<file path="src/rtl/fifo_pkg.sv">
// Shared types and helpers for the streaming FIFO.
//   level_width(depth) : width needed to hold a level of 0..depth+1
//   out_mode_e         : read-side mode, mirrors the REG_OUT parameter
package fifo_pkg;

  typedef enum logic [0:0] {
    OUT_FWFT = 1'b0,
    OUT_REG  = 1'b1
  } out_mode_e;

  // Level can reach DEPTH+1 when the output register is populated.
  function automatic int unsigned level_width(input int unsigned depth);
    return $clog2(depth + 2);
  endfunction

endpackage

</file>
<file path="src/rtl/fifo_mem.sv">
// Storage array for fifo_stream: one synchronous write port, one combinational
// read port, no reset.
//   clk_i   : clock
//   we_i    : write enable
//   waddr_i : write address (0..DEPTH-1)
//   wdata_i : write data
//   raddr_i : read address (0..DEPTH-1)
//   rdata_o : read data, combinational from raddr_i
module fifo_mem #(
  parameter int unsigned DATA_WIDTH = 8,
  parameter int unsigned DEPTH      = 16,
  parameter int unsigned ADDR_WIDTH = $clog2(DEPTH)
) (
  input  logic                  clk_i,
  input  logic                  we_i,
  input  logic [ADDR_WIDTH-1:0] waddr_i,
  input  logic [DATA_WIDTH-1:0] wdata_i,
  input  logic [ADDR_WIDTH-1:0] raddr_i,
  output logic [DATA_WIDTH-1:0] rdata_o
);

  logic [DATA_WIDTH-1:0] mem_q [DEPTH];

  always_ff @(posedge clk_i) begin
    if (we_i) begin
      mem_q[waddr_i] <= wdata_i;
    end
  end

  assign rdata_o = mem_q[raddr_i];

endmodule

</file>
<file path="src/rtl/fifo_stream.sv">
// Single-clock streaming FIFO with valid/ready on both sides, arbitrary depth,
// almost-full/almost-empty flags, synchronous flush and an optional registered
// output stage.
//   clk_i            : clock
//   rst_ni           : asynchronous active-low reset
//   flush_i          : synchronous clear, wins over push/pop
//   s_valid_i/s_ready_o/s_data_i : write stream
//   m_valid_o/m_ready_i/m_data_o : read stream
//   level_o          : words held (includes output register when REG_OUT=1)
//   almost_full_o    : level_o >= AF_THRESH
//   almost_empty_o   : level_o <= AE_THRESH
module fifo_stream
  import fifo_pkg::*;
#(
  parameter int unsigned DATA_WIDTH  = 8,
  parameter int unsigned DEPTH       = 16,
  parameter int unsigned ADDR_WIDTH  = $clog2(DEPTH),
  parameter int unsigned LEVEL_WIDTH = level_width(DEPTH),
  parameter int unsigned AF_THRESH   = DEPTH - 2,
  parameter int unsigned AE_THRESH   = 2,
  parameter int unsigned REG_OUT     = 0
) (
  input  logic                   clk_i,
  input  logic                   rst_ni,
  input  logic                   flush_i,
  input  logic                   s_valid_i,
  output logic                   s_ready_o,
  input  logic [DATA_WIDTH-1:0]  s_data_i,
  output logic                   m_valid_o,
  input  logic                   m_ready_i,
  output logic [DATA_WIDTH-1:0]  m_data_o,
  output logic [LEVEL_WIDTH-1:0] level_o,
  output logic                   almost_full_o,
  output logic                   almost_empty_o
);

  localparam logic [LEVEL_WIDTH-1:0] DepthCnt = LEVEL_WIDTH'(DEPTH);
  localparam logic [ADDR_WIDTH-1:0]  LastAddr = ADDR_WIDTH'(DEPTH - 1);
  localparam out_mode_e              OutMode  = (REG_OUT != 0) ? OUT_REG : OUT_FWFT;

  logic [ADDR_WIDTH-1:0]  wr_ptr_q, wr_ptr_d;
  logic [ADDR_WIDTH-1:0]  rd_ptr_q, rd_ptr_d;
  logic [LEVEL_WIDTH-1:0] store_cnt_q, store_cnt_d;
  logic [DATA_WIDTH-1:0]  rdata;
  logic                   stored_any;
  logic                   push;
  logic                   pop;
  logic                   rd_en;   // a word leaves the storage array this cycle

  // Explicit wrap so non-power-of-two depths work.
  function automatic logic [ADDR_WIDTH-1:0] next_ptr(input logic [ADDR_WIDTH-1:0] p);
    return (p == LastAddr) ? '0 : p + 1'b1;
  endfunction

  // s_ready depends on registered state only: a full FIFO refuses a push even
  // when a pop happens in the same cycle.
  assign s_ready_o  = (store_cnt_q != DepthCnt);
  assign stored_any = (store_cnt_q != '0);
  assign push       = s_valid_i & s_ready_o;
  assign pop        = m_valid_o & m_ready_i;

  fifo_mem #(
    .DATA_WIDTH(DATA_WIDTH),
    .DEPTH     (DEPTH),
    .ADDR_WIDTH(ADDR_WIDTH)
  ) u_mem (
    .clk_i  (clk_i),
    .we_i   (push & ~flush_i),
    .waddr_i(wr_ptr_q),
    .wdata_i(s_data_i),
    .raddr_i(rd_ptr_q),
    .rdata_o(rdata)
  );

  always_comb begin
    wr_ptr_d    = wr_ptr_q;
    rd_ptr_d    = rd_ptr_q;
    store_cnt_d = store_cnt_q;
    if (flush_i) begin
      wr_ptr_d    = '0;
      rd_ptr_d    = '0;
      store_cnt_d = '0;
    end else begin
      if (push) begin
        wr_ptr_d = next_ptr(wr_ptr_q);
      end
      if (rd_en) begin
        rd_ptr_d = next_ptr(rd_ptr_q);
      end
      unique case ({push, rd_en})
        2'b10:   store_cnt_d = store_cnt_q + 1'b1;
        2'b01:   store_cnt_d = store_cnt_q - 1'b1;
        default: store_cnt_d = store_cnt_q;
      endcase
    end
  end

  always_ff @(posedge clk_i or negedge rst_ni) begin
    if (!rst_ni) begin
      wr_ptr_q    <= '0;
      rd_ptr_q    <= '0;
      store_cnt_q <= '0;
    end else begin
      wr_ptr_q    <= wr_ptr_d;
      rd_ptr_q    <= rd_ptr_d;
      store_cnt_q <= store_cnt_d;
    end
  end

  if (OutMode == OUT_REG) begin : g_reg_out
    logic                  out_v_q;
    logic [DATA_WIDTH-1:0] out_q;

    // Refill whenever the output slot is empty or being drained; no bypass,
    // so a fresh push reaches m_valid two cycles later.
    assign rd_en = (~out_v_q | pop) & stored_any;

    always_ff @(posedge clk_i or negedge rst_ni) begin
      if (!rst_ni) begin
        out_v_q <= 1'b0;
        out_q   <= '0;
      end else if (flush_i) begin
        out_v_q <= 1'b0;
      end else if (rd_en) begin
        out_v_q <= 1'b1;
        out_q   <= rdata;
      end else if (pop) begin
        out_v_q <= 1'b0;
      end
    end

    assign m_valid_o = out_v_q;
    assign m_data_o  = out_q;
    assign level_o   = store_cnt_q + LEVEL_WIDTH'(out_v_q);
  end else begin : g_fwft
    assign rd_en     = pop;
    assign m_valid_o = stored_any;
    assign m_data_o  = rdata;
    assign level_o   = store_cnt_q;
  end

  assign almost_full_o  = (32'(level_o) >= AF_THRESH);
  assign almost_empty_o = (32'(level_o) <= AE_THRESH);

endmodule

</file>
<file path="config.mk">
export PLATFORM = ihp-sg13g2
export DESIGN_NAME = fifo_stream
export DESIGN_NICKNAME = d
export VERILOG_FILES = /design/src/rtl/fifo_pkg.sv /design/src/rtl/fifo_mem.sv /design/src/rtl/fifo_stream.sv
export SDC_FILE = /design/constraint.sdc
export NUM_CORES = 1
export LEC_CHECK = 0
export ABC_AREA = 1
export BUFFER_PORTS_ARGS = -buffer_cell sg13g2_buf_2
export CORE_ASPECT_RATIO = 0.7
export CORE_MARGIN = 20
export CORE_UTILIZATION = 60
export CTS_CLUSTER_DIAMETER = 100
export DETAILED_ROUTE_END_ITERATION = 8
export PLACE_DENSITY = 0.8
export SLEW_MARGIN = 40
export SYNTH_ARGS = -nofsm -noshare
export SYNTH_HDL_FRONTEND = slang
export SYNTH_SLANG_ARGS = --single-unit
</file>
<file path="constraint.sdc">
create_clock -name clk_i -period 1.6 [get_ports clk_i]
set_input_delay 0 -clock clk_i [delete_from_list [all_inputs] [get_ports clk_i]]
set_output_delay 0 -clock clk_i [all_outputs]
set_load 0.05 [all_outputs]
</file>
==> impl_metrics.toml, run 1 <==
[cts]
cts.clk_slew.worst_paths_ps = 30
clockBufferDepth = 3
htree_levels = 5
cts-root-buf = "buf_8"
cts_tree = "built"
clock_sinks = 141
cts_made_buffers = 49
worstSkewPairLatency_ps = 370

[critical_path]
cp_num_buf_inv = 4
critPathCapture = "m_data_o[6]"
r2r_end = "u_mem.mem_q[1][5]"
crit_required_ps = 1600
worstPathArrival_ps = 1550
cp-end-kind = "output pin"
cp.depth = 10
critPathLaunch = "rd_ptr_q[0]"
r2r_setup_slack_ps = 90
cp_cell_sequence = "buf_8 -> buf_16 -> buf_16 -> o21ai_1 -> a21oi_2 -> a221oi_1 -> nor2_1 -> o21ai_1 -> nand2_2 -> buf_8"
path_max_fanout = 8
timing.critical_path.slowest_cell_delay_ps = 220
cp_top_family = "compound AO/OA/AOI/OAI gates"
rr_worst_depth = 10
worstReg2RegStart = "level_o[0]"
start_kind = "flop"
path_class = "flop to output pin"
slowest_stage = "dfrbpq_2"

[pwr]
switchingPower_mw = 2.63
power.total_mw = 11.6
p_comb_share_pct = 16.9
internal_power_mw = 8.94
seqPwrFrac_pct = 46.0
p_clk_share_pct = 37.1
p_per_area_nw_per_um2 = 733
switching_share_pct = 22.8
leakagePower_nw = 346
peakVddDrop_mv = 19.0

[logic_synthesis]
yosysTopAreaCell = "dfrbpq_1"
synth_top_area_share_pct = 56.8
synth.top_cells.by_area = "dfrbpq_1 (57%), o21ai_1 (12%), nand2_1 (9.5%), nand3_1 (3.3%), nand2b_1 (3.1%)"
ys_warn_count = 1
syn_area_per_cell_sq_um = 16.2
syn-instance-count = 753
synth_seq_cells = 141
yosysSeqAreaShare_pct = 56.8
synth_cell_type_count = 27
syn_area_sq_um = 12200

[hold_path]
hold_class = "input port to async pin"

[outcome]
violations = "fanout limit"
status = "finished, violations left"

[floorplanning]
die_area_sq_um = 33500
num_rows = 30
die_y_um = 159
tapCellCount = 0
initial_core_util_pct = 63.2
io_pins = 30
fp.coreArea_sq_um = 19300
dieWidth_um = 210

[sta]
fin_worst_skew_ps = 10.7
max_freq_mhz = 644
period_needed_ps = 1550
period_share_pct = 97.1
drv_fanout = 1
slew_headroom_pct = 86.7
finalHoldViolations = 0
worst_pin_slew_ps = 332
finalMaxSlewViolations = 0
grt_setup_unrepaired = "yes"
setup_viol = 0
holdWs_ps = 230

[grt]
antenna_found_initial = 0
grt.overflow.total = 0
grt_pass1_wl_um = 40700
grtUsageTotal_pct = 10.3
grt_pass1_vias = 6240
grt_max_degree = 17

[routing]
wire_per_inst_um = 25.8
dr.pass1.iters = 4
drt_iter0_drc = 471
ant_nets = 0
route.metal3.wl_um = 12000
wl_metal4_um = 1540
drc_errors = 0
wl_metal2_um = 13000
top_layer_used = "Metal5"
routed-via-count = 6223
drt_wl_total_um = 26600
vias_per_cell = 6.04

[layout]
final_common_cell = "o21ai_1"
layout_common_cells = "o21ai_1 (159), nand2_1 (156), dfrbpq_1 (139), tiehi (128), buf_1 (69)"
area_delta_synth_final_pct = 29.7
drive_above_1_share_pct = 14.1
fin_util_pct = 81.9
antenna_cells = 0
nets = 1032

[place]
dpl.hpwl_um = 18400
portBuffers = 29
gp_congestion = 0.496

[run]
cap_violations = 0
[worst min-delay path by stage]
stage,from,endpoint,slack [ps],cells past startpoint
floorplan,rst_ni,level_o[0],100,0
global placement,s_valid_i,wr_ptr_q[2],220,3
detailed placement,rst_ni,level_o[1],230,1
CTS,rst_ni,level_o[1],210,2
global route,rst_ni,level_o[4],210,2
finish,rst_ni,level_o[0],230,2
[worst reg2reg max path: stages (launching register included)]
cell      delay (ps)
dfrbpq_1         260
nor2_2            60
nand3_1           80
nand2_2          100
nor2_2           110
inv_4             60
nor3_2           260
nand2_2          150
buf_1            180
nand2_1           70
o21ai_1           60
[synthesized netlist by cell type (all sizes together)]
master and number:
mux2 1, inv 33, a221oi 11, and2 1, xnor2 2, tiehi 1
nand2b 41, nand3 44, buf 46, nor2 35, dfrbpq 141, nor3 10
o21ai 159, a21o 1, a22oi 14, nor2b 6, a21oi 26, nand3b 2
nand2 179
[logic make-up (layout without fill, tap and decap cells)]
group,Yosys count,in the layout,share of synthesized area [%]
compound gates,211,211,16.5
mux,1,1,0.149
buf+inv,79,229,4.89
flops,141,141,56.8
xor+xnor,2,2,0.239
simple gates,318,318,21.4
other cells,1,128,0.0596
[flip-flops by register name (all words and copies together), names as in the netlist]
name	count
u_mem.mem_q	128
level_o	5
rd_ptr_q	4
wr_ptr_q	4
[power by group through the flow]
stage | Sequential (mW) | Combinational (mW) | Clock [mW]
after floorplan | 5.37 | 1.07 | 0
after global placement | 5.32 | 1.57 | 0
after detailed placement | 5.34 | 1.61 | 0
after CTS | 5.31 | 1.71 | 4.28
after global routing | 5.34 | 2.11 | 4.45
final | 5.32 | 1.95 | 4.29
[what timing repair did]
action,4_1_cts,5_1_grt
hold endpoints to repair,43,0
hold buffers,12,0
gates cloned,0,0
setup buffers,1,8
pin swaps,1,12
gates resized for setup,22,37
setup endpoints to repair,8,9
[per-stage QoR]
| stage | cell area, sq um | setup WS (ps) | setup TNS [ps] | std cells |
|---|---|---|---|---|
| floorplan | 13100 | 9.87 | 0 | 880 |
| global placement | 13600 | 224 | 0 | 947 |
| detailed placement | 13600 | 158 | 0 | 947 |
| CTS | 15400 | 1.05 | 0 | 1022 |
| global route | 15800 | -50.2 | -139 | 1030 |
| finish | 15800 | 47.1 | 0 | 1030 |
[routing by layer]
metal	vias to the layer above	global-route usage, %
Metal5	-	0
Metal4	7	0.145
Metal3	249	17.2
Metal2	2896	24.6
Metal1	3071	-
[cell type report]
class	instances	area [sq um]
Fill cell	710	3480
Inverter	33	196
Timing Repair Buffer	134	1480
Clock buffer	49	1500
Tie cell	128	929
Multi-Input combinational cell	532	4700
Sequential cell	141	6910
Clock inverter	13	70.8
(Power assumes the default switching activity.)
==> inputs of run 2 (changes only) <==
- CTS_BUF_LIST: unset -> sg13g2_buf_16
==> run 2 against run 1 <==
Against the previous run: the run still ends with fanout limit unresolved; final cell count is 0.87% lower; global-route usage grew 0.38 points; worst hold slack worse by 210 ps; combinational power decreased by 6%; clock skew shrank 0.83 ps; sequential cell count stayed put; sequential power is essentially flat; die area did not move; fmax rose by 3.4%; largest power group is now the clock network.
==> impl_metrics.toml, run 2 (synthesized netlist as in run 1, its figures left out) <==
[critical_path]
crit_required_ps = 1600
slowest_stage = "dfrbpq_2"
r2r_end = "u_mem.mem_q[6][6]"
worstReg2RegStart = "level_o[0]"
cp_num_buf_inv = 5
rr_worst_depth = 9
path_class = "flop to output pin"
path_max_fanout = 7
cpMostUsedCell = "buf_8"
worstPathArrival_ps = 1500
timing.critical_path.slowest_cell_delay_ps = 210
r2r_setup_slack_ps = 160
start_kind = "flop"
cp-end-kind = "output pin"
cp_cell_sequence = "buf_2 -> nor2_2 -> buf_8 -> buf_8 -> buf_1 -> a22oi_1 -> a21o_1 -> a22oi_1 -> buf_8"
cp_top_family = "buffers and inverters"

[layout]
multiInputGateArea_sq_um = 4680
nets = 1023
drive_above_1_share_pct = 13.3
regArea_sq_um = 6910
reg_top3 = "u_mem.mem_q: 128 flops, level_o: 5 flops"
area_delta_synth_final_pct = 33.5
layout_common_cells = "o21ai_1 (159), nand2_1 (158), dfrbpq_1 (139), tiehi (128), buf_1 (67)"
final_common_cell = "o21ai_1"
fin_util_pct = 84.3
fin_area_sq_um = 16200
antenna_cells = 0
regMostFlops = "u_mem.mem_q"
largest_reg_flops = 128
fillCellCount = 639

[pwr]
peakVddDrop_mv = 30.9
p_clk_share_pct = 45.6
p_comb_share_pct = 13.9
p_per_area_nw_per_um2 = 810
seqPwrFrac_pct = 40.4
switchingPower_mw = 2.87
switching_share_pct = 21.8
internal_power_mw = 10.3
leakagePower_nw = 338

[floorplanning]
num_rows = 30
fp.coreArea_sq_um = 19300
dieWidth_um = 210
initial_core_util_pct = 63.2
die_area_sq_um = 33500
die_y_um = 159
tapCellCount = 0
io_pins = 30

[outcome]
status = "finished, violations left"
violations = "fanout limit"

[routing]
vias_per_cell = 6.10
drc_errors = 0
wl_metal2_um = 13300
ant_nets = 0
wire_per_inst_um = 26.5
wl_metal4_um = 1650
drt_wl_total_um = 27100
drt_iter0_drc = 544
routed-via-count = 6233
dr.pass1.iters = 5
route.metal3.wl_um = 12000

[hold_path]
hold_class = "input port to flop"
min_from = "s_data_i[5]"
hold_end = "u_mem.mem_q[4][5]"
hold_depth = 3

[sta]
fin_worst_skew_ps = 9.83
finalHoldViolations = 0
max_freq_mhz = 666
fin_tns_setup_ps = 0
setup_viol = 0
period_share_pct = 93.9
period_needed_ps = 1500
worst_pin_slew_ps = 331
slew_headroom_pct = 86.8
drv_fanout = 1
finalMaxSlewViolations = 0

[place]
postPlaceCellArea_sq_um = 13600
dpl.hpwl_um = 18400
portBuffers = 29
gp_congestion = 0.496

[cts]
cts.clk_slew.worst_paths_ps = 20
htree_levels = 5
worstSkewPairLatency_ps = 290
cts-root-buf = "buf_16"
clock_sinks = 141
clockBufferDepth = 3
cts_made_buffers = 49
cts_tree = "built"

[grt]
grt.overflow.total = 0
top_usage_layer = "Metal2"
metal4_usage_pct = 0.302
grt_max_degree = 17
grtUsageTotal_pct = 10.7
antenna_found_initial = 0
grt_pass1_vias = 6170
grt.metal2_usage_pct = 26.3
use_metal3_pct = 17.1
grt_pass1_wl_um = 41800

[run]
cap_violations = 0
## run 2: cell count changes in the layout (fill, tap and decap cells not counted), sizes merged
cell         change
buf              -5
dlygate4sd3      -4
## run 2: per-layer routing
layer	vias up	share of wire [%]
Metal5	-	0.22
Metal4	6	6.1
Metal3	278	44
Metal2	2899	49
Metal1	3050	-
## run 2: worst max-delay path by stage
| stage | startpoint | endpoint | slack (ps) | cells after the start |
|---|---|---|---|---|
| 2_1_floorplan | level_o[4] | level_o[3] | 10 | 10 |
| 3_3_place_gp | level_o[0] | u_mem.mem_q[13][7] | 220 | 9 |
| 3_5_place_dp | level_o[0] | u_mem.mem_q[9][1] | 160 | 9 |
| 4_1_cts | rd_ptr_q[1] | m_data_o[6] | 20 | 10 |
| 5_1_grt | rd_ptr_q[0] | m_data_o[0] | -20 | 9 |
| 6_report | rd_ptr_q[0] | m_data_o[0] | 100 | 9 |
## run 2: repair_timing
action	CTS	global route
pin swaps	1	8
hold buffers	8	0
endpoints found under the hold margin	22	0
setup buffers	0	4
setup endpoints to repair	6	18
gates resized for setup	13	23
## run 2: worst min-delay path, delay by kind of cell
kind                   cells  cell delay [ps]
buffers and inverters      2              180
AO/OA/AOI/OAI              1               90
## run 2: per-stage QoR
step	worst slack, ps	hold WS [ps]	cells	total power [mW]
final	98.4	23.4	1021	13.2
after global placement	224	222	947	6.90
after global routing	-24.1	14.4	1021	13.5
after detailed placement	158	235	947	6.95
after CTS	21.7	4.03	1017	13.0
after floorplan	9.87	97.0	880	6.43
## run 2: final cells by class
class                      count  share of cell area [%]
sequential                   141                    42.5
multi-input combinational    532                    28.8
clock buffer                  49                    13.7
timing repair buffer         125                    7.66
tie                          128                    5.72
inverter                      33                    1.18
clock inverter                13                   0.435
## run 2: power by group through the flow
stage	clock network [mW]	registers, mW	logic [mW]
global route	6.18	5.34	1.98
finish	6.01	5.32	1.83
CTS	6.01	5.32	1.70
floorplan	0	5.37	1.07
global placement	0	5.32	1.57
detailed placement	0	5.34	1.61
==> inputs of run 3 (changes only) <==
- CORE_ASPECT_RATIO: 0.7 -> 0.6
- CTS_CLUSTER_SIZE: unset -> 8
==> run 3 against run 2 <==
Against the previous run: the run still ends with fanout limit unresolved; critical path depth grew 1; sequential power is essentially flat; worst hold slack gained 1.3 ps; wire length grew 5.6%; power shrank 0.20%; critical path type is now flop to flop; critical endpoint is now u_mem.mem_q[10][7].
==> impl_metrics.toml, run 3 (synthesized netlist as in run 1, its figures left out) <==
[grt]
grt_pass1_wl_um = 42900
grtUsageTotal_pct = 11.1
grt_pass1_vias = 6192
grt.overflow.total = 0
grt_max_degree = 17
antenna_found_initial = 0

[floorplanning]
num_rows = 28
io_pins = 30
dieWidth_um = 224
tapCellCount = 0
die_y_um = 150
die_area_sq_um = 33600
fp.coreArea_sq_um = 19400
initial_core_util_pct = 62.7

[layout]
layout_common_cells = "o21ai_1 (159), nand2_1 (158), dfrbpq_1 (138), tiehi (128), buf_1 (67)"
final_common_cell = "o21ai_1"
area_delta_synth_final_pct = 33.3
fin_area_sq_um = 16200
reg_top3 = "u_mem.mem_q: 128 flops, level_o: 5 flops"
drive_above_1_share_pct = 13.6
nets = 1023
largest_reg_flops = 128
antenna_cells = 0
regMostFlops = "u_mem.mem_q"
fillCellCount = 642

[critical_path]
worstPathArrival_ps = 1680
cp-end-kind = "flop"
cp_top_family = "simple AND/OR/NAND/NOR gates"
timing.critical_path.slowest_cell_delay_ps = 230
rr_worst_depth = 10
crit_required_ps = 1750
cp_num_buf_inv = 2
slowest_stage = "dfrbpq_1"
r2r_setup_slack_ps = 60
cp_cell_sequence = "nor2_2 -> nand3_1 -> nand2_2 -> nor2_2 -> nand3_1 -> inv_2 -> nand2_2 -> buf_2 -> nand2_1 -> o21ai_1"
path_class = "flop to flop"
critPathLaunch = "level_o[1]"
worstReg2RegStart = "level_o[1]"
r2r_end = "u_mem.mem_q[10][7]"
start_kind = "flop"
path_max_fanout = 7

[cts]
htree_levels = 5
cts-root-buf = "buf_16"
clock_sinks = 141
worstSkewPairLatency_ps = 290
clockBufferDepth = 3
cts.clk_slew.worst_paths_ps = 20
cts_made_buffers = 49
cts_tree = "built"

[hold_path]
hold_class = "input port to flop"
hold_depth = 3
min_from = "s_data_i[2]"
hold_end = "u_mem.mem_q[0][2]"

[place]
place_worst_setup_slack_ps = 121
dpl.hpwl_um = 19400
postPlaceCellArea_sq_um = 13600
gp_congestion = 0.490
portBuffers = 29

[sta]
worst_pin_slew_ps = 311
grt_setup_unrepaired = "yes"
finalHoldViolations = 0
period_needed_ps = 1540
max_freq_mhz = 651
finalMaxSlewViolations = 0
fin_worst_skew_ps = 9.63
slew_headroom_pct = 87.6
drv_fanout = 1
fin_ws_ps = 64.5
period_share_pct = 96.0
setup_viol = 0

[pwr]
leakagePower_nw = 352
p_per_area_nw_per_um2 = 810
peakVddDrop_mv = 11.7

[routing]
drc_errors = 0
wire_per_inst_um = 28.0
dr.pass1.iters = 5
routed-via-count = 6405
drt_wl_total_um = 28600
vias_per_cell = 6.27
ant_nets = 0
drt_iter0_drc = 530

[outcome]
status = "finished, violations left"
violations = "fanout limit"

[run]
cap_violations = 0
-- run 3: changes by cell type in the layout (fill, tap and decap cells not counted), sizes merged --
| cell | delta |
|---|---|
| buf | +1 |
| dlygate4sd3 | -1 |
-- run 3: power breakdown --
part / switching, mW / internal (mW)
clock: 1.55 / 4.45
combinational: 1.16 / 0.634
sequential: 0.146 / 5.19
-- run 3: layout make-up --
class,count,area [sq um],share of cell area [%]
clock buffers,49,2220,13.7
clock inverters,13,70.8,0.436
inverters,33,196,1.21
multi-input cells,532,4680,28.8
flip-flops and latches,141,6910,42.6
tie cells,128,929,5.73
repair buffers,125,1220,7.49
-- run 3: worst max-delay path by stage --
| stage | depth (start not counted) | slack (ps) | endpoint |
|---|---|---|---|
| global placement | 9 | 200 | m_data_o[4] |
| global route | 9 | -40 | m_data_o[7] |
| CTS | 9 | -10 | m_data_o[4] |
| finish | 10 | 60 | u_mem.mem_q[10][7] |
| floorplan | 10 | 10 | level_o[3] |
| detailed placement | 10 | 120 | u_mem.mem_q[1][2] |
-- run 3: metrics by stage --
step / std cells / TNS [ps] / hold slack (ps) / utilization (%) / power, mW
floorplan: 880 / 0 / 97.0 / - / 6.43
global placement: 948 / 0 / 209 / 70.2 / 6.90
detailed placement: 948 / 0 / 212 / 70.2 / 6.96
CTS: 1017 / -15.4 / 13.1 / 82.8 / 13.0
global route: 1021 / -111 / 10.3 / 83.6 / 13.5
finish: 1021 / 0 / 24.7 / 83.6 / 13.1
-- run 3: worst reg2reg max path: stages, from the launching register on --
cell and delay (ps):
dfrbpq_1 230, nor2_2 70, nand3_1 80, nand2_2 100
nor2_2 110, nand3_1 180, inv_2 130, nand2_2 140
buf_2 170, nand2_1 90, o21ai_1 90
-- run 3: what timing repair did --
| action | 4_1_cts | 5_1_grt |
|---|---|---|
| setup endpoints to repair | 8 | 58 |
| hold endpoints to repair | 16 | 0 |
| gates resized for setup | 9 | 25 |
| hold buffers | 7 | 0 |
| pin swaps | 0 | 7 |
| setup buffers | 0 | 4 |
| cloned | 0 | 0 |
-- run 3: metal layers --
metal   global-route usage, %  up-vias  wire (um)
Metal5                      0        -         46
Metal4                  0.532        4       2060
Metal3                   17.9      363      12300
Metal2                   27.4     2980      14100
Metal1                      -     3058          -
